<file path="src/rtl/frame_seq_ctrl_if.sv">
// Stream and core-monitor signals for the frame sequencer.
// The slave modport is the sequencer's view: it accepts the upstream
// pixel stream, forwards it to the core, and watches the core output.
// The master modport is the surrounding environment's view.
interface frame_seq_ctrl_if;
    logic [7:0] s_data;
    logic       s_valid;
    logic       s_last;
    logic       s_ready;
    logic [7:0] m_data;
    logic       m_valid;
    logic       m_last;
    logic       m_ready;
    logic       core_out_valid;
    logic       core_out_ready;
    logic       core_out_last;

    modport master (
        output s_data, s_valid, s_last, m_ready,
        output core_out_valid, core_out_ready, core_out_last,
        input  s_ready, m_data, m_valid, m_last
    );

    modport slave (
        input  s_data, s_valid, s_last, m_ready,
        input  core_out_valid, core_out_ready, core_out_last,
        output s_ready, m_data, m_valid, m_last
    );
endinterface

</file>
<file path="src/rtl/frame_seq_ctrl.sv">
// Frame-level sequencer: gates the pixel stream one frame at a time,
// generates the frame-end last, applies shadowed coefficients/thresholds
// only between frames, and waits for the core's output last (with a
// timeout) before reporting frame completion.
module frame_seq_ctrl #(
    parameter int IMG_W         = 1024,
    parameter int IMG_H         = 1025,
    parameter int DRAIN_TIMEOUT = 65536,
    parameter int FCNT_W        = 16
) (
    input  logic              clk,
    input  logic              rst_n,
    input  logic              start,
    input  logic              abort,
    input  logic              cfg_wr,
    input  logic [7:0]        cfg_coe_00,
    input  logic [7:0]        cfg_coe_01,
    input  logic [7:0]        cfg_coe_02,
    input  logic [7:0]        cfg_coe_11,
    input  logic [7:0]        cfg_coe_12,
    input  logic [7:0]        cfg_coe_22,
    input  logic [7:0]        cfg_gth,
    input  logic [7:0]        cfg_gtl,
    frame_seq_ctrl_if.slave   bus,
    output logic [7:0]        coe_00_out,
    output logic [7:0]        coe_01_out,
    output logic [7:0]        coe_02_out,
    output logic [7:0]        coe_11_out,
    output logic [7:0]        coe_12_out,
    output logic [7:0]        coe_22_out,
    output logic [7:0]        gth_out,
    output logic [7:0]        gtl_out,
    output logic              busy,
    output logic              cfg_pending,
    output logic              frame_done,
    output logic [FCNT_W-1:0] frame_cnt,
    output logic              err_short,
    output logic              err_long,
    output logic              err_timeout,
    output logic              cfg_err
);

    localparam int COL_W = (IMG_W > 1) ? $clog2(IMG_W) : 1;
    localparam int ROW_W = (IMG_H > 1) ? $clog2(IMG_H) : 1;
    localparam int TO_W  = (DRAIN_TIMEOUT > 1) ? $clog2(DRAIN_TIMEOUT) : 1;
    localparam logic [COL_W-1:0] COL_LAST = COL_W'(IMG_W - 1);
    localparam logic [ROW_W-1:0] ROW_LAST = ROW_W'(IMG_H - 1);
    localparam logic [TO_W-1:0]  TO_LAST  = TO_W'(DRAIN_TIMEOUT - 1);

    typedef enum logic [2:0] {IDLE, LOAD, STREAM, DRAIN, DONE} state_t;

    typedef struct packed {
        logic [7:0] coe_00;
        logic [7:0] coe_01;
        logic [7:0] coe_02;
        logic [7:0] coe_11;
        logic [7:0] coe_12;
        logic [7:0] coe_22;
        logic [7:0] gth;
        logic [7:0] gtl;
    } cfg_t;

    localparam cfg_t CFG_RESET = {8'h04, 8'h04, 8'h04, 8'h04, 8'h04, 8'h04, 8'd5, 8'd1};

    state_t           state, state_nxt;
    logic [COL_W-1:0] col;
    logic [ROW_W-1:0] row;
    logic [TO_W-1:0]  to_cnt;
    cfg_t             shadow, active, wr_cfg;
    logic             beat, at_end, core_hs, to_end, load_go, cfg_ok, cfg_bad;

    assign at_end  = (col == COL_LAST) && (row == ROW_LAST);
    assign beat    = (state == STREAM) && bus.s_valid && bus.m_ready;
    assign core_hs = bus.core_out_valid && bus.core_out_ready && bus.core_out_last;
    assign to_end  = (to_cnt == TO_LAST);
    assign load_go = (state == LOAD) && !abort;
    assign cfg_ok  = cfg_wr && (cfg_gth >= cfg_gtl);
    assign cfg_bad = cfg_wr && (cfg_gth < cfg_gtl);
    assign wr_cfg  = {cfg_coe_00, cfg_coe_01, cfg_coe_02, cfg_coe_11,
                      cfg_coe_12, cfg_coe_22, cfg_gth, cfg_gtl};

    assign bus.m_data = bus.s_data;
    assign busy       = (state != IDLE);

    assign coe_00_out = active.coe_00;
    assign coe_01_out = active.coe_01;
    assign coe_02_out = active.coe_02;
    assign coe_11_out = active.coe_11;
    assign coe_12_out = active.coe_12;
    assign coe_22_out = active.coe_22;
    assign gth_out    = active.gth;
    assign gtl_out    = active.gtl;

    // State register.
    // NOTE: sequential state uses non-blocking assignments so every register samples pre-edge values.
    always_ff @(posedge clk or negedge rst_n) begin
        if (!rst_n) state <= IDLE;
        else        state <= state_nxt;
    end

    // Next-state and stream gating; abort overrides every transition.
    always_comb begin
        // NOTE: every output gets a default first so no latch is inferred.
        state_nxt   = state;
        bus.s_ready = 1'b0;
        bus.m_valid = 1'b0;
        bus.m_last  = 1'b0;
        case (state)
            IDLE:   if (start) state_nxt = LOAD;
            LOAD:   state_nxt = STREAM;
            STREAM: begin
                bus.s_ready = bus.m_ready;
                bus.m_valid = bus.s_valid;
                bus.m_last  = bus.s_valid && (at_end || bus.s_last);
                if (beat && (at_end || bus.s_last)) state_nxt = DRAIN;
            end
            DRAIN: begin
                if (core_hs)     state_nxt = DONE;
                else if (to_end) state_nxt = IDLE;
            end
            DONE:    state_nxt = IDLE;
            default: state_nxt = IDLE;
        endcase
        if (abort) state_nxt = IDLE;
    end

    // Column/row beat position and drain timeout counter.
    always_ff @(posedge clk or negedge rst_n) begin
        if (!rst_n) begin
            col    <= '0;
            row    <= '0;
            to_cnt <= '0;
        end else begin
            if (abort || state == LOAD) begin
                col <= '0;
                row <= '0;
            end else if (beat) begin
                if (col == COL_LAST) begin
                    col <= '0;
                    row <= row + ROW_W'(1);
                end else begin
                    col <= col + COL_W'(1);
                end
            end
            if (abort || state != DRAIN) to_cnt <= '0;
            else                          to_cnt <= to_cnt + TO_W'(1);
        end
    end

    // Shadow config accepts validated writes; active copy only moves in LOAD.
    always_ff @(posedge clk or negedge rst_n) begin
        if (!rst_n) begin
            shadow      <= CFG_RESET;
            active      <= CFG_RESET;
            cfg_pending <= 1'b0;
        end else begin
            if (load_go && cfg_pending) active <= shadow;
            if (cfg_ok) begin
                shadow      <= wr_cfg;
                cfg_pending <= 1'b1;
            end else if (load_go) begin
                cfg_pending <= 1'b0;
            end
        end
    end

    // Sticky error flags: a new event wins over the clear at LOAD.
    always_ff @(posedge clk or negedge rst_n) begin
        if (!rst_n) begin
            err_short   <= 1'b0;
            err_long    <= 1'b0;
            err_timeout <= 1'b0;
            cfg_err     <= 1'b0;
        end else begin
            if (beat && bus.s_last && !at_end && !abort) err_short <= 1'b1;
            else if (load_go)                            err_short <= 1'b0;
            if (beat && at_end && !bus.s_last && !abort) err_long <= 1'b1;
            else if (load_go)                            err_long <= 1'b0;
            if (state == DRAIN && !core_hs && to_end && !abort) err_timeout <= 1'b1;
            else if (load_go)                                   err_timeout <= 1'b0;
            if (cfg_bad)      cfg_err <= 1'b1;
            else if (load_go) cfg_err <= 1'b0;
        end
    end

    // Completion pulse and frame counter, suppressed by abort.
    always_ff @(posedge clk or negedge rst_n) begin
        if (!rst_n) begin
            frame_done <= 1'b0;
            frame_cnt  <= '0;
        end else begin
            frame_done <= (state == DONE) && !abort;
            if (state == DONE && !abort) frame_cnt <= frame_cnt + FCNT_W'(1);
        end
    end

endmodule

</file>
<file path="src/flat_wrapper.sv">
// flat-port wrapper written by rule: the top's interface ports become plain ports
module frame_seq_ctrl_flat 
#(
    parameter int IMG_W         = 1024,
    parameter int IMG_H         = 1025,
    parameter int DRAIN_TIMEOUT = 65536,
    parameter int FCNT_W        = 16
)
  (clk, rst_n, start, abort, cfg_wr, cfg_coe_00, cfg_coe_01, cfg_coe_02, cfg_coe_11, cfg_coe_12, cfg_coe_22, cfg_gth, cfg_gtl, coe_00_out, coe_01_out, coe_02_out, coe_11_out, coe_12_out, coe_22_out, gth_out, gtl_out, busy, cfg_pending, frame_done, frame_cnt, err_short, err_long, err_timeout, cfg_err, bus_s_data, bus_s_valid, bus_s_last, bus_m_ready, bus_core_out_valid, bus_core_out_ready, bus_core_out_last, bus_s_ready, bus_m_data, bus_m_valid, bus_m_last);
  frame_seq_ctrl_if bus_i ();
  input  logic clk;
  input  logic rst_n;
  input  logic start;
  input  logic abort;
  input  logic cfg_wr;
  input  logic [7:0] cfg_coe_00;
  input  logic [7:0] cfg_coe_01;
  input  logic [7:0] cfg_coe_02;
  input  logic [7:0] cfg_coe_11;
  input  logic [7:0] cfg_coe_12;
  input  logic [7:0] cfg_coe_22;
  input  logic [7:0] cfg_gth;
  input  logic [7:0] cfg_gtl;
  output logic [7:0] coe_00_out;
  output logic [7:0] coe_01_out;
  output logic [7:0] coe_02_out;
  output logic [7:0] coe_11_out;
  output logic [7:0] coe_12_out;
  output logic [7:0] coe_22_out;
  output logic [7:0] gth_out;
  output logic [7:0] gtl_out;
  output logic busy;
  output logic cfg_pending;
  output logic frame_done;
  output logic [FCNT_W-1:0] frame_cnt;
  output logic err_short;
  output logic err_long;
  output logic err_timeout;
  output logic cfg_err;
  input wire logic [$bits(bus_i.s_data)-1:0] bus_s_data;
  input wire logic [$bits(bus_i.s_valid)-1:0] bus_s_valid;
  input wire logic [$bits(bus_i.s_last)-1:0] bus_s_last;
  input wire logic [$bits(bus_i.m_ready)-1:0] bus_m_ready;
  input wire logic [$bits(bus_i.core_out_valid)-1:0] bus_core_out_valid;
  input wire logic [$bits(bus_i.core_out_ready)-1:0] bus_core_out_ready;
  input wire logic [$bits(bus_i.core_out_last)-1:0] bus_core_out_last;
  output wire logic [$bits(bus_i.s_ready)-1:0] bus_s_ready;
  output wire logic [$bits(bus_i.m_data)-1:0] bus_m_data;
  output wire logic [$bits(bus_i.m_valid)-1:0] bus_m_valid;
  output wire logic [$bits(bus_i.m_last)-1:0] bus_m_last;
  assign bus_i.s_data = bus_s_data;
  assign bus_i.s_valid = bus_s_valid;
  assign bus_i.s_last = bus_s_last;
  assign bus_i.m_ready = bus_m_ready;
  assign bus_i.core_out_valid = bus_core_out_valid;
  assign bus_i.core_out_ready = bus_core_out_ready;
  assign bus_i.core_out_last = bus_core_out_last;
  assign bus_s_ready = bus_i.s_ready;
  assign bus_m_data = bus_i.m_data;
  assign bus_m_valid = bus_i.m_valid;
  assign bus_m_last = bus_i.m_last;
  frame_seq_ctrl #(.IMG_W(IMG_W), .IMG_H(IMG_H), .DRAIN_TIMEOUT(DRAIN_TIMEOUT), .FCNT_W(FCNT_W)) u_core (.clk(clk), .rst_n(rst_n), .start(start), .abort(abort), .cfg_wr(cfg_wr), .cfg_coe_00(cfg_coe_00), .cfg_coe_01(cfg_coe_01), .cfg_coe_02(cfg_coe_02), .cfg_coe_11(cfg_coe_11), .cfg_coe_12(cfg_coe_12), .cfg_coe_22(cfg_coe_22), .cfg_gth(cfg_gth), .cfg_gtl(cfg_gtl), .bus(bus_i), .coe_00_out(coe_00_out), .coe_01_out(coe_01_out), .coe_02_out(coe_02_out), .coe_11_out(coe_11_out), .coe_12_out(coe_12_out), .coe_22_out(coe_22_out), .gth_out(gth_out), .gtl_out(gtl_out), .busy(busy), .cfg_pending(cfg_pending), .frame_done(frame_done), .frame_cnt(frame_cnt), .err_short(err_short), .err_long(err_long), .err_timeout(err_timeout), .cfg_err(cfg_err));
endmodule
</file>
<file path="config.mk">
export PLATFORM = asap7
export DESIGN_NAME = frame_seq_ctrl_flat
export DESIGN_NICKNAME = d
export VERILOG_FILES = /design/src/rtl/frame_seq_ctrl_if.sv /design/src/rtl/frame_seq_ctrl.sv /design/src/flat_wrapper.sv
export SDC_FILE = /design/constraint.sdc
export NUM_CORES = 1
export LEC_CHECK = 0
export ABC_CLOCK_PERIOD_IN_PS = 340
export BUFFER_PORTS_ARGS = -buffer_cell BUFx4_ASAP7_75t_R
export CAP_MARGIN = 20
export CORE_UTILIZATION = 40
export CORNER = TC
export DETAILED_ROUTE_END_ITERATION = 6
export GPL_ROUTABILITY_DRIVEN = 0
export PLACE_DENSITY = 0.64
export SYNTH_ARGS = -nofsm -noshare
export SYNTH_HDL_FRONTEND = slang
export SYNTH_SLANG_ARGS = --single-unit
</file>
<file path="constraint.sdc">
# times in ps, capacitances in fF
create_clock -name clk -period 340 [get_ports clk]
set_input_delay 68 -clock clk [delete_from_list [all_inputs] [get_ports clk]]
set_output_delay 68 -clock clk [all_outputs]
set_load 10 [all_outputs]
</file>
# Yosys cells after proc, flatten, opt, wreduce, memory -nomap -nowiden

Index checks and enable logic that the tools add are counted.

Logic and storage cells: 105
Output and inout port bits: 98
Flip-flop bits (word level): 190
Input port bits: 83

Reduce and logical (&&, ||, !) cells: 39
Equality and inequality tests: 11
Muxes and demuxes: 22
$lt $le $gt $ge: 2
Add/sub/neg operators: 4

Operators by type and width:

| kind                                           | number |
|---|---|
| two-way mux 11 bit                             | 3 |
| adder 16 x 1 -> 16 bit (second input constant) | 2 |
| two-way mux 10 bit                             | 3 |
| logical AND 1 bit                              | 21 |
| == test 16 bit (second input constant)         | 1 |
| two-way mux 16 bit                             | 1 |
| two-way mux 3 bit                              | 5 |
| nonzero test 2 bit                             | 7 |
| one-hot mux 3 bit (4 select lines)             | 1 |
| adder 11 x 1 -> 11 bit (second input constant) | 1 |
| == test 11 bit (second input constant)         | 1 |
| adder 10 x 1 -> 10 bit (second input constant) | 1 |
| == test 10 bit (second input constant)         | 1 |
| two-way mux 1 bit                              | 9 |
| >= comparator 8 bit                            | 1 |
| < comparator 8 bit                             | 1 |
| == test 3 x 2 -> 1 bit (second input constant) | 2 |
| != test 3 bit (second input constant)          | 2 |
| logical NOT 1 bit                              | 4 |
| != test 4 x 2 -> 1 bit (second input constant) | 1 |
| == test 3 x 1 -> 1 bit (second input constant) | 1 |
| == test 3 bit (second input constant)          | 1 |
| logical NOT 3 bit                              | 1 |
| logical OR 1 bit                               | 3 |
| 4 further kinds                                | 4 |

# Depth between registers and ports, before layout

Gate-level depths: netlist (run 1).

Word-level depth: 7
Mapped depth: 7
Gate-level depth less buffers: 5

# Least setup slack after synthesis (run 1)

Ideal clock, no wire load.

Kind: register to register
From: register u_core.state[1]
To: register u_core.frame_cnt[12]
Setup slack: 9.5 ps
Cell stages (with the launch flop): 7
Period minus slack after synthesis: 330.5 ps
Setup time: 19.7 ps
Data required time: 320.3 ps
Buffers on the path: 1
Arrival: 310.9 ps
Cell sequence: DFFASRHQNx1 INVx1 OR5x1 OR3x1 BUFx3 OR5x1 XNOR2x2

Cells in the longest elaborated chain, start to end: 2

RTL lines:

| element                | RTL line              | RTL |
|---|---|---|
| start, declared        | frame_seq_ctrl.sv:65  | `state_t state, state_nxt;` |
| start signal, assigned | frame_seq_ctrl.sv:98  | `else state <= state_nxt;` |
| == test 3 bit          | frame_seq_ctrl.sv:193 | `if (state == DONE && !abort) frame_cnt <= frame_cnt + FCNT_W'(1);` |
| logical AND 1 bit      | frame_seq_ctrl.sv:193 |  |
| end signal, assigned   | frame_seq_ctrl.sv:193 |  |
| end, declared          | frame_seq_ctrl.sv:36  | `output logic [FCNT_W-1:0] frame_cnt,` |

Every way passes these cells.
A chain may end at the register's enable or synchronous reset.

# Worst setup path after layout (run 1)

From: register u_core.col[9]
To: output bus_m_last

Cells in the longest elaborated chain, start to end: 5

RTL lines:

| element                | RTL line              | RTL |
|---|---|---|
| start, declared        | frame_seq_ctrl.sv:66  | `logic [COL_W-1:0] col;` |
| start signal, assigned | frame_seq_ctrl.sv:142 | `col <= col + COL_W'(1);` |
| == test 10 bit         | frame_seq_ctrl.sv:72  | `assign at_end = (col == COL_LAST) && (row == ROW_LAST);` |
| logical AND 1 bit      | frame_seq_ctrl.sv:72  |  |
| logical OR 1 bit       | frame_seq_ctrl.sv:114 | `bus.m_last = bus.s_valid && (at_end \|\| bus.s_last);` |
| logical AND 1 bit      | frame_seq_ctrl.sv:114 |  |
| two-way mux 1 bit      | frame_seq_ctrl.sv:108 | `case (state)` |
| end, declared          | flat_wrapper.sv:50    | `output wire logic [$bits(bus_i.m_last)-1:0] bus_m_last;` |

Every way passes these cells.

==> results.py, run 1 <==
metrics = {
    "place": {
        "dp_hpwl_um": 2040,
        "dpl_cell_area_sq_um": 162,
        "io_buffers": 164,
    },
    "clock_tree": {
        "htreeDepth": 4,
        "clk_latency_ps": 87,
        "cts_root_buffer": "BUFx4",
        "clockBufferDepth": 2,
        "cts.sinks": 190,
        "cts_tree": "done",
        "cts.clk_slew.worst_paths_ps": 17,
        "cts_buffers": 17,
    },
    "sta": {
        "tightest_slew_ps": 160,
        "skew_ps": 5.90,
        "rsz0062_at_grt": "true",
        "setup_violations": 2,
        "clock.fmax_mhz": 2480,
        "hold_slack_ps": 3.96,
        "period_share_pct": 119,
        "maxSlewHeadroom_pct": 50.0,
        "hold_viol": 0,
        "setup_tns_ps": -64.9,
        "drv_slew": 0,
        "final.min_clock_period_ps": 403,
        "setup_slack_ps": -63.1,
    },
    "global_routing": {
        "grt_max_degree": 65,
        "grt_pass1_wl_um": 4570,
        "first_global_vias": 8811,
        "grt_overflow": 0,
        "track_usage_pct": 8.73,
    },
    "status": {
        "status": "complete, but fails checks",
        "violations": "setup timing",
    },
    "setup_path": {
        "cp_max_fo": 2,
        "end_kind": "output pin",
        "critPathKind": "flip-flop to output pin",
        "crit_required_ps": 272,
        "critPathLaunchType": "flip-flop",
        "worstPathArrival_ps": 335,
    },
    "die": {
        "die_x_um": 20.3,
        "core_sq_um": 330,
        "initial_core_util_pct": 40.6,
        "die_y_um": 20.3,
        "pin_count": 181,
        "dieArea_sq_um": 412,
        "rows": 67,
    },
    "logic_synthesis": {
        "ys_seq_elements": 190,
        "synth_top_area_share_pct": 53.7,
        "synth_most_common_cell": "DFFASRHQNx1",
        "synthTopCellsByCount": "190 x DFFASRHQNx1, 173 x INVx1, 134 x OA21x2",
        "synth-main-ff-cell": "DFFASRHQNx1",
        "yosysUniqueCellTypes": 30,
        "avgSynthCellArea_sq_um": 0.148,
        "syn_area_sq_um": 134,
        "synth_area_leader_cell": "DFFASRHQNx1",
        "yosys-top-cells-area": "DFFASRHQNx1 54%, OA21x2 10%, INVx1 5.6%",
        "synth_warnings": 1,
        "ys_async_sr_fraction_pct": 100,
        "seq_area_frac_synth_pct": 53.7,
        "syn_inst": 906,
    },
    "detailed_routing": {
        "dr_wl_m4_um": 306,
        "drt_pass1_iterations": 3,
        "wl_per_cell_um": 2.12,
        "postRouteAntennaNets": 0,
        "drt_iter0_markers": 295,
        "vias": 9906,
        "wl_m3_um": 1430,
        "drt-vias-per-instance": 7.07,
        "wl_m2_um": 1100,
        "drt-total-wl_um": 2970,
        "drc": 0,
    },
    "run": {
        "maxCapViolCount": 0,
    },
    "power": {
        "ir_drop_mv": 4.94,
        "p_leak_nw": 119,
        "total_power_mw": 2.58,
        "power.density_nw_per_um2": 15400,
    },
    "cells_and_area": {
        "drive_gt1_share_pct": 35.3,
        "area_growth_pct": 25.5,
        "antennaDiodeCount": 0,
        "nets": 1338,
        "final_area_sq_um": 168,
        "final_util_pct": 50.9,
    },
    "worst_hold_path": {
        "min_path_type": "primary input to asynchronous set/reset pin",
    },
}
==> placed cells by master, fill, tap and decap left out, types with 13 or more instances in the layout <==
| cell type | instances |
|---|---|
| OR4x1 | 14 |
| TIEHIx1 | 190 |
| BUFx3 | 40 |
| AND2x2 | 19 |
| NAND2x1 | 21 |
| AO32x1 | 64 |
| INVx1 | 172 |
| AND3x1 | 24 |
| DFFASRHQNx1 | 190 |
| OA21x2 | 134 |
| BUFx4 | 161 |
| OAI21x1 | 15 |
| BUFx10 | 19 |
| XNOR2x2 | 14 |
| OR3x1 | 84 |
| BUFx6f | 13 |
==> flip-flops by register name, indices dropped and copies added, names as in the netlist <==
register            flops
u_core.coe_02_out       8
u_core.frame_cnt       16
u_core.coe_12_out       8
u_core.cfg_err          1
u_core.frame_done       1
u_core.cfg_pending      1
u_core.err_short        1
u_core.state            3
u_core.gth_out          8
u_core.coe_01_out       8
u_core.err_long         1
u_core.gtl_out          8
u_core.err_timeout      1
u_core.coe_11_out       8
u_core.coe_22_out       8
u_core.col             10
u_core.coe_00_out       8
u_core.row             11
u_core.shadow          64
u_core.to_cnt          16
==> per-layer routing <==
| metal | vias to the layer above | GRT usage [%] |
|---|---|---|
| M1 | 3584 | - |
| M2 | 5566 | 20.2 |
| M3 | 624 | 17.0 |
| M4 | 124 | 2.61 |
| M5 | 8 | 3.09 |
| M6 | 0 | 0.0615 |
| M7 | - | 0 |
==> kinds of logic (layout without fill, tap and decap cells) <==
group,Yosys count,in the layout,share of synthesized area [%]
XOR/XNOR,22,22,2.63
AO/OA/AOI/OAI,243,243,20.1
other,1,190,0.0326
AND/OR/NAND/NOR,202,202,13.8
flip-flops,190,190,53.7
buffers and inverters,248,421,9.75
==> area by class of cell <==
| type | instances | area [sq um] |
|---|---|---|
| multi-input combinational | 467 | 48.9 |
| tap | 134 | 3.91 |
| fill | 1745 | 162 |
| clock inverter | 7 | 0.583 |
| sequential | 190 | 72.0 |
| tie | 190 | 8.31 |
| inverter | 173 | 7.58 |
| timing repair buffer | 216 | 22.1 |
| clock buffer | 25 | 4.72 |
==> critical path: stages (launching register included) <==
cell         delay (ps)
DFFASRHQNx1          64
NOR2x1               19
AND5x1               40
AND5x1               47
AND3x2               33
OA21x2               23
BUFx6f               22
==> power by group <==
group | total, mW | internal, mW | switching (mW) | leakage [nW]
clock network | 0.532 | 0.291 | 0.242 | 7.57
registers | 0.839 | 0.789 | 0.0508 | 32.1
logic | 1.21 | 0.451 | 0.762 | 79.6
==> stage by stage <==
step                std cells  setup WS (ps)
finish                   1402          -63.1
global route             1402          -75.5
CTS                      1396          -64.5
detailed placement       1360           7.03
global placement         1360           7.80
floorplan                1095           9.45
==> path summary, 6_finish.rpt <==
check | from | endpoint | slack [ps] | depth (start not counted)
min in group clk | cfg_coe_11[0] | u_core.shadow[32]$_DFFE_PN0P_ | 10 | 3
worst max register to register | u_core.state[0]$_DFFE_PN0P_ | u_core.row[10]$_DFFE_PN0P_ | 7 | 6
worst min register to register | u_core.cfg_err$_DFFE_PN0P_ | u_core.cfg_err$_DFFE_PN0P_ | 57 | 1
max in group asynchronous | rst_n | u_core.shadow[10]$_DFFE_PN1P_ | 209 | 3
worst min-delay path | rst_n | u_core.coe_00_out[6]$_DFFE_PN0P_ | 4 | 2
worst max-delay path | u_core.col[9]$_DFFE_PN0P_ | bus_m_last | -63 | 6
==> repair_timing <==
item / in CTS / in global routing
cloned: 0 / 0
pin swaps: 3 / 3
setup buffers: 3 / 6
hold buffers: 1 / 0
resized for setup: 4 / 6
hold endpoints to repair: 32 / 0
setup endpoints to repair: 3 / 4
No activity file was read; power rests on OpenSTA's default activity.
==> inputs of run 2 (changes only) <==
--- a/config.mk
+++ b/config.mk
@@ -8,11 +8,11 @@
 export ABC_CLOCK_PERIOD_IN_PS = 340
 export BUFFER_PORTS_ARGS = -buffer_cell BUFx4_ASAP7_75t_R
 export CAP_MARGIN = 20
-export CORE_UTILIZATION = 40
+export CORE_UTILIZATION = 30
 export CORNER = TC
 export DETAILED_ROUTE_END_ITERATION = 6
 export GPL_ROUTABILITY_DRIVEN = 0
-export PLACE_DENSITY = 0.64
+export PLACE_DENSITY = 0.51
 export SYNTH_ARGS = -nofsm -noshare
 export SYNTH_HDL_FRONTEND = slang
 export SYNTH_SLANG_ARGS = --single-unit
==> results.py, run 2 (same netlist as run 1, synthesis figures left out) <==
metrics = {
    "cells_and_area": {
        "top_regs": "u_core.shadow: 64 flops, u_core.frame_cnt: 16 flops, u_core.to_cnt: 16 flops",
        "final_util_pct": 39.5,
        "instances_no_fill": 1482,
        "antennaDiodeCount": 0,
        "fill_cells": 2175,
        "nets": 1398,
        "drive_gt1_share_pct": 38.2,
        "regMostFlops": "u_core.shadow",
        "mostFrequentLayoutCells": "190 x DFFASRHQNx1, 190 x TIEHIx1, 172 x INVx1, 162 x BUFx4, 134 x OA21x2",
        "final_area_sq_um": 173,
        "area_growth_pct": 29.2,
        "largest_reg_flops": 64,
    },
    "sta": {
        "skew_ps": 7.00,
        "setup_slack_ps": -67.6,
        "setup_violations": 1,
        "maxSlewHeadroom_pct": 50.4,
        "clock.fmax_mhz": 2450,
        "hold_slack_ps": 10.3,
        "drv_slew": 0,
        "tightest_slew_ps": 159,
        "period_share_pct": 120,
        "final.min_clock_period_ps": 408,
        "rsz0062_at_grt": "true",
        "hold_viol": 0,
    },
    "detailed_routing": {
        "postRouteAntennaNets": 0,
        "drt_iter0_markers": 214,
        "drc": 0,
        "drt-vias-per-instance": 6.81,
        "wl_m2_um": 1270,
        "vias": 10095,
        "wl_m3_um": 1610,
        "wl_per_cell_um": 2.21,
        "drt-total-wl_um": 3280,
        "drt_pass1_iterations": 4,
        "dr_wl_m4_um": 263,
    },
    "setup_path": {
        "regToRegSetupSlack_ps": 26,
        "startpoint": "u_core.col[8]$_DFFE_PN0P_",
        "cp_max_fo": 2,
        "ff2ff_path_depth": 6,
        "critPathKind": "flip-flop to output pin",
        "r2r-start": "u_core.state[0]$_DFFE_PN0P_",
        "crit_required_ps": 272,
        "critPathLaunchType": "flip-flop",
        "worstPathArrival_ps": 340,
        "r2r_end": "u_core.row[1]$_DFFE_PN0P_",
        "end_kind": "output pin",
    },
    "die": {
        "core_sq_um": 438,
        "initial_core_util_pct": 30.6,
        "dieArea_sq_um": 535,
        "pin_count": 181,
        "rows": 77,
        "die_y_um": 23.1,
        "die_x_um": 23.1,
    },
    "place": {
        "dp_hpwl_um": 2320,
        "io_buffers": 164,
        "dp.cells": 1390,
        "dpl_cell_area_sq_um": 163,
        "dp_slack_ps": 9.30,
    },
    "clock_tree": {
        "cts.clk_slew.worst_paths_ps": 18,
        "clk_latency_ps": 92,
        "cts_root_buffer": "BUFx4",
        "clockBufferDepth": 2,
        "cts_buffers": 17,
        "cts.sinks": 190,
        "htreeDepth": 4,
        "cts_tree": "done",
    },
    "global_routing": {
        "track_usage_pct": 7.46,
        "grt_pass1_wl_um": 4930,
        "first_global_vias": 8808,
        "grt_max_degree": 65,
        "grt_overflow": 0,
    },
    "power": {
        "combPwrFrac_pct": 47.4,
        "clkPwrFrac_pct": 20.2,
        "p_switching_mw": 1.08,
        "p_leak_nw": 123,
        "power.density_nw_per_um2": 15000,
        "ir_drop_mv": 8.24,
        "p_int_mw": 1.51,
        "p_seq_share_pct": 32.4,
        "p_sw_share_pct": 41.6,
    },
    "worst_hold_path": {
        "min-delay-start": "cfg_coe_02[7]",
        "min_to": "u_core.shadow[47]$_DFFE_PN0P_",
        "min_path_cells": 2,
        "min_path_type": "primary input to flip-flop",
    },
    "status": {
        "violations": "setup timing",
        "status": "complete, but fails checks",
    },
    "run": {
        "maxCapViolCount": 0,
    },
}
## run 2: layout make-up
type                    count  area, sq um  share of cell area (%)
multi-input cells         467         48.9                    28.3
clock buffers              23         4.17                    2.41
inverters                 173         7.58                    4.38
clock inverters             9         1.12                   0.648
well taps                 154         4.49                    2.59
tie cells                 190         8.31                    4.80
repair buffers            276         26.5                    15.3
flip-flops and latches    190         72.0                    41.6
## run 2: power by group through the flow
stage | combinational [mW] | clock [mW] | sequential [mW]
6_report | 1.23 | 0.524 | 0.839
5_1_grt | 1.27 | 0.555 | 0.846
4_1_cts | 1.23 | 0.534 | 0.840
3_5_place_dp | 1.22 | 0 | 0.854
3_3_place_gp | 1.22 | 0 | 0.853
2_1_floorplan | 0.908 | 0 | 0.849
## run 2: stage by stage
step | setup TNS [ps] | total power [mW]
floorplan | 0 | 1.76
global placement | 0 | 2.08
detailed placement | 0 | 2.08
CTS | -77.9 | 2.60
global route | -86.6 | 2.67
finish | -67.6 | 2.59
## run 2: worst max-delay path, stage by stage (launching register included)
cell and delay, ps:
DFFASRHQNx1 64, NOR2x1 19, AND5x1 38, AND5x1 46
AND3x1 31, OA21x2 25, BUFx6f 22
## run 2: how the worst max path moves through the flow
stage / to / slack [ps] / depth (start not counted)
CTS: bus_m_last / -75 / 6
global route: bus_m_last / -87 / 6
floorplan: u_core.frame_cnt[12]$_DFFE_PN0P_ / 9 / 6
detailed placement: u_core.shadow[9]$_DFFE_PN0P_ / 9 / 7
finish: bus_m_last / -68 / 6
global placement: u_core.shadow[9]$_DFFE_PN0P_ / 9 / 7
## run 2: timing repair
item,CTS,global route
setup buffers,0,2
pin swaps,4,2
hold buffers,10,48
hold endpoints to repair,35,48
resized for setup,3,3
endpoints found under the setup margin,2,3
## run 2: metal layers
layer | GRT usage, % | up-vias | share of wire [%]
M3 | 14.2 | 543 | 49
M6 | 0.0116 | 0 | 0
M4 | 2.34 | 146 | 8.0
M2 | 16.8 | 5698 | 39
M7 | 0 | - | 0
M5 | 3.51 | 4 | 4.4
M1 | - | 3704 | -
==> inputs of run 3 (changes only) <==
--- a/config.mk
+++ b/config.mk
@@ -5,6 +5,7 @@
 export SDC_FILE = /design/constraint.sdc
 export NUM_CORES = 1
 export LEC_CHECK = 0
+export ABC_AREA = 1
 export ABC_CLOCK_PERIOD_IN_PS = 340
 export BUFFER_PORTS_ARGS = -buffer_cell BUFx4_ASAP7_75t_R
 export CAP_MARGIN = 20
==> results.py, run 3 <==
metrics = {
    "sta": {
        "clock.fmax_mhz": 2800,
        "rsz0062_at_grt": "true",
        "skew_ps": 7.59,
        "setup_violations": 1,
        "period_share_pct": 105,
        "hold_slack_ps": 17.8,
        "setup_slack_ps": -16.7,
        "hold_viol": 0,
        "drv_slew": 0,
        "setup_tns_ps": -16.7,
        "maxSlewHeadroom_pct": 42.9,
        "tightest_slew_ps": 183,
        "final.min_clock_period_ps": 357,
    },
    "place": {
        "dp_hpwl_um": 2330,
        "dpl_cell_area_sq_um": 178,
        "io_buffers": 164,
        "dp_slack_ps": 25.6,
        "dp.cells": 1544,
    },
    "power": {
        "power.density_nw_per_um2": 14900,
        "p_leak_nw": 131,
        "combPwrFrac_pct": 45.5,
        "clkPwrFrac_pct": 23.5,
        "p_seq_share_pct": 31.0,
        "p_switching_mw": 1.20,
        "total_power_mw": 2.76,
        "p_sw_share_pct": 43.4,
        "p_int_mw": 1.56,
        "ir_drop_mv": 4.41,
    },
    "clock_tree": {
        "cts_buffers": 17,
        "htreeDepth": 4,
        "cts.clk_slew.worst_paths_ps": 15,
        "cts.sinks": 190,
        "clockBufferDepth": 2,
        "cts_root_buffer": "BUFx8",
        "cts_tree": "done",
        "clk_latency_ps": 84,
    },
    "logic_synthesis": {
        "ys_async_sr_fraction_pct": 100,
        "synth_most_common_cell": "INVx1",
        "synth-main-ff-cell": "DFFASRHQNx1",
        "synth_area_leader_cell": "DFFASRHQNx1",
        "syn_area_sq_um": 147,
        "avgSynthCellArea_sq_um": 0.142,
        "seq_area_frac_synth_pct": 48.8,
        "yosys-top-cells-area": "DFFASRHQNx1 49%, NAND3x1 8.0%, NOR2x1 7.2%",
        "synth_warnings": 1,
        "synth_top_area_share_pct": 48.8,
        "ys_seq_elements": 190,
        "syn_inst": 1039,
        "yosysUniqueCellTypes": 37,
        "synthTopCellsByCount": "203 x INVx1, 190 x DFFASRHQNx1, 122 x NOR2x1",
    },
    "setup_path": {
        "crit_required_ps": 272,
        "critPathKind": "flip-flop to output pin",
        "worstPathArrival_ps": 289,
        "critPathLaunchType": "flip-flop",
        "cp_max_fo": 4,
        "ff2ff_path_depth": 7,
        "end_kind": "output pin",
    },
    "cells_and_area": {
        "seq_area_sq_um": 72.0,
        "nets": 1496,
        "multiInputGateArea_sq_um": 61.7,
        "largest_reg_flops": 64,
        "mostFrequentLayoutCells": "201 x INVx1, 190 x DFFASRHQNx1, 190 x TIEHIx1, 162 x BUFx4, 122 x NOR2x1",
        "fill_cells": 2411,
        "top_regs": "u_core.shadow: 64 flops, u_core.frame_cnt: 16 flops, u_core.to_cnt: 16 flops",
        "regMostFlops": "u_core.shadow",
        "final_util_pct": 38.3,
        "instances_no_fill": 1586,
        "layout_commonest_cell": "INVx1",
        "drive_gt1_share_pct": 21.9,
        "antennaDiodeCount": 0,
        "final_area_sq_um": 186,
        "area_growth_pct": 25.9,
    },
    "worst_hold_path": {
        "min_path_type": "primary input to flip-flop",
        "min_path_cells": 3,
    },
    "global_routing": {
        "grtUsagem4_pct": 2.79,
        "grt_pass1_wl_um": 4870,
        "grt_overflow": 0,
        "track_usage_pct": 6.74,
        "top_usage_layer": "M2",
        "first_global_vias": 9050,
        "grt_util_m2_pct": 15.1,
        "m3_usage_pct": 13.1,
        "grt_max_degree": 55,
    },
    "die": {
        "die_x_um": 24.2,
        "pin_count": 181,
        "initial_core_util_pct": 30.5,
        "rows": 81,
        "core_sq_um": 484,
        "die_y_um": 24.2,
        "dieArea_sq_um": 584,
    },
    "detailed_routing": {
        "vias": 9608,
        "drc": 0,
        "drt_iter0_markers": 226,
        "drt-vias-per-instance": 6.06,
        "drt_pass1_iterations": 3,
        "postRouteAntennaNets": 0,
        "drt-total-wl_um": 3100,
        "wl_per_cell_um": 1.96,
    },
    "status": {
        "violations": "setup timing",
        "status": "complete, but fails checks",
    },
    "run": {
        "maxCapViolCount": 0,
    },
}
==> run 3: changes by cell type after synthesis, moves of 15 or more <==
cell and change:
NAND3x1 +73, INVx1 +30, OA21x2 -127, AO21x1 +71
NAND2x1 +92, AO32x1 -62, OAI21x1 +68, BUFx2 -32
OR3x1 -73, NOR2x1 +114, AOI21x1 +15
==> run 3: metal layers <==
| metal | part of all wire [%] | wire length, um |
|---|---|---|
| M2 | 41 | 1280 |
| M7 | 0 | 0 |
| M6 | 0 | 0 |
| M4 | 6.6 | 206 |
| M5 | 4.0 | 125 |
| M3 | 48 | 1490 |
==> run 3: final cells by class <==
type	instances	share of cell area, %
Tie cell	190	4.48
Clock buffer	21	3.14
Multi-Input combinational cell	585	33.3
Tap cell	162	2.55
Clock inverter	9	0.409
Inverter	206	4.91
Timing Repair Buffer	223	12.4
Sequential cell	190	38.8
==> run 3: worst max-delay path: stages (launching register included) <==
cell and delay [ps]:
DFFASRHQNx1 70, NOR2x1 21, NAND2x1 18, NOR2x1 17, NAND2x1 18, OAI21x1 14
AND2x2 25, BUFx6f 22
==> run 3: final timing paths <==
check	to	startpoint	slack, ps
max	bus_m_last	u_core.col[5]$_DFFE_PN0P_	-17
min	u_core.shadow[38]$_DFFE_PN0P_	cfg_coe_11[6]	18
max reg2reg	u_core.coe_00_out[3]$_DFFE_PN0P_	u_core.state[1]$_DFFE_PN0P_	41
min reg2reg	u_core.cfg_err$_DFFE_PN0P_	u_core.cfg_err$_DFFE_PN0P_	59
max in group asynchronous	u_core.coe_11_out[1]$_DFFE_PN0P_	rst_n	200
min in group asynchronous	u_core.shadow[11]$_DFFE_PN0P_	rst_n	18
==> run 3: power by group through the flow <==
stage | sequential [mW] | combinational [mW] | clock, mW
2_1_floorplan | 0.861 | 0.936 | 0
3_3_place_gp | 0.870 | 1.26 | 0
3_5_place_dp | 0.870 | 1.26 | 0
4_1_cts | 0.859 | 1.27 | 0.665
5_1_grt | 0.865 | 1.31 | 0.689
6_report | 0.856 | 1.26 | 0.649
==> run 3: timing repair <==
| item | in CTS | in global routing |
|---|---|---|
| setup buffers | 6 | 4 |
| endpoints found under the hold margin | 3 | 0 |
| hold buffers | 2 | 0 |
| setup endpoints to repair | 1 | 1 |
| gates cloned | 0 | 0 |
| pin swaps | 5 | 4 |
| resized for setup | 3 | 0 |
==> run 3: cells by family after synthesis <==
family | Yosys count | share of synthesized area [%]
other cells | 1 | 0.0297
fa+ha+maj | 2 | 0.178
compound gates | 189 | 13.5
buf+inv | 263 | 9.26
simple gates | 375 | 26.2
flops | 190 | 48.8
xor+xnor | 19 | 2.07
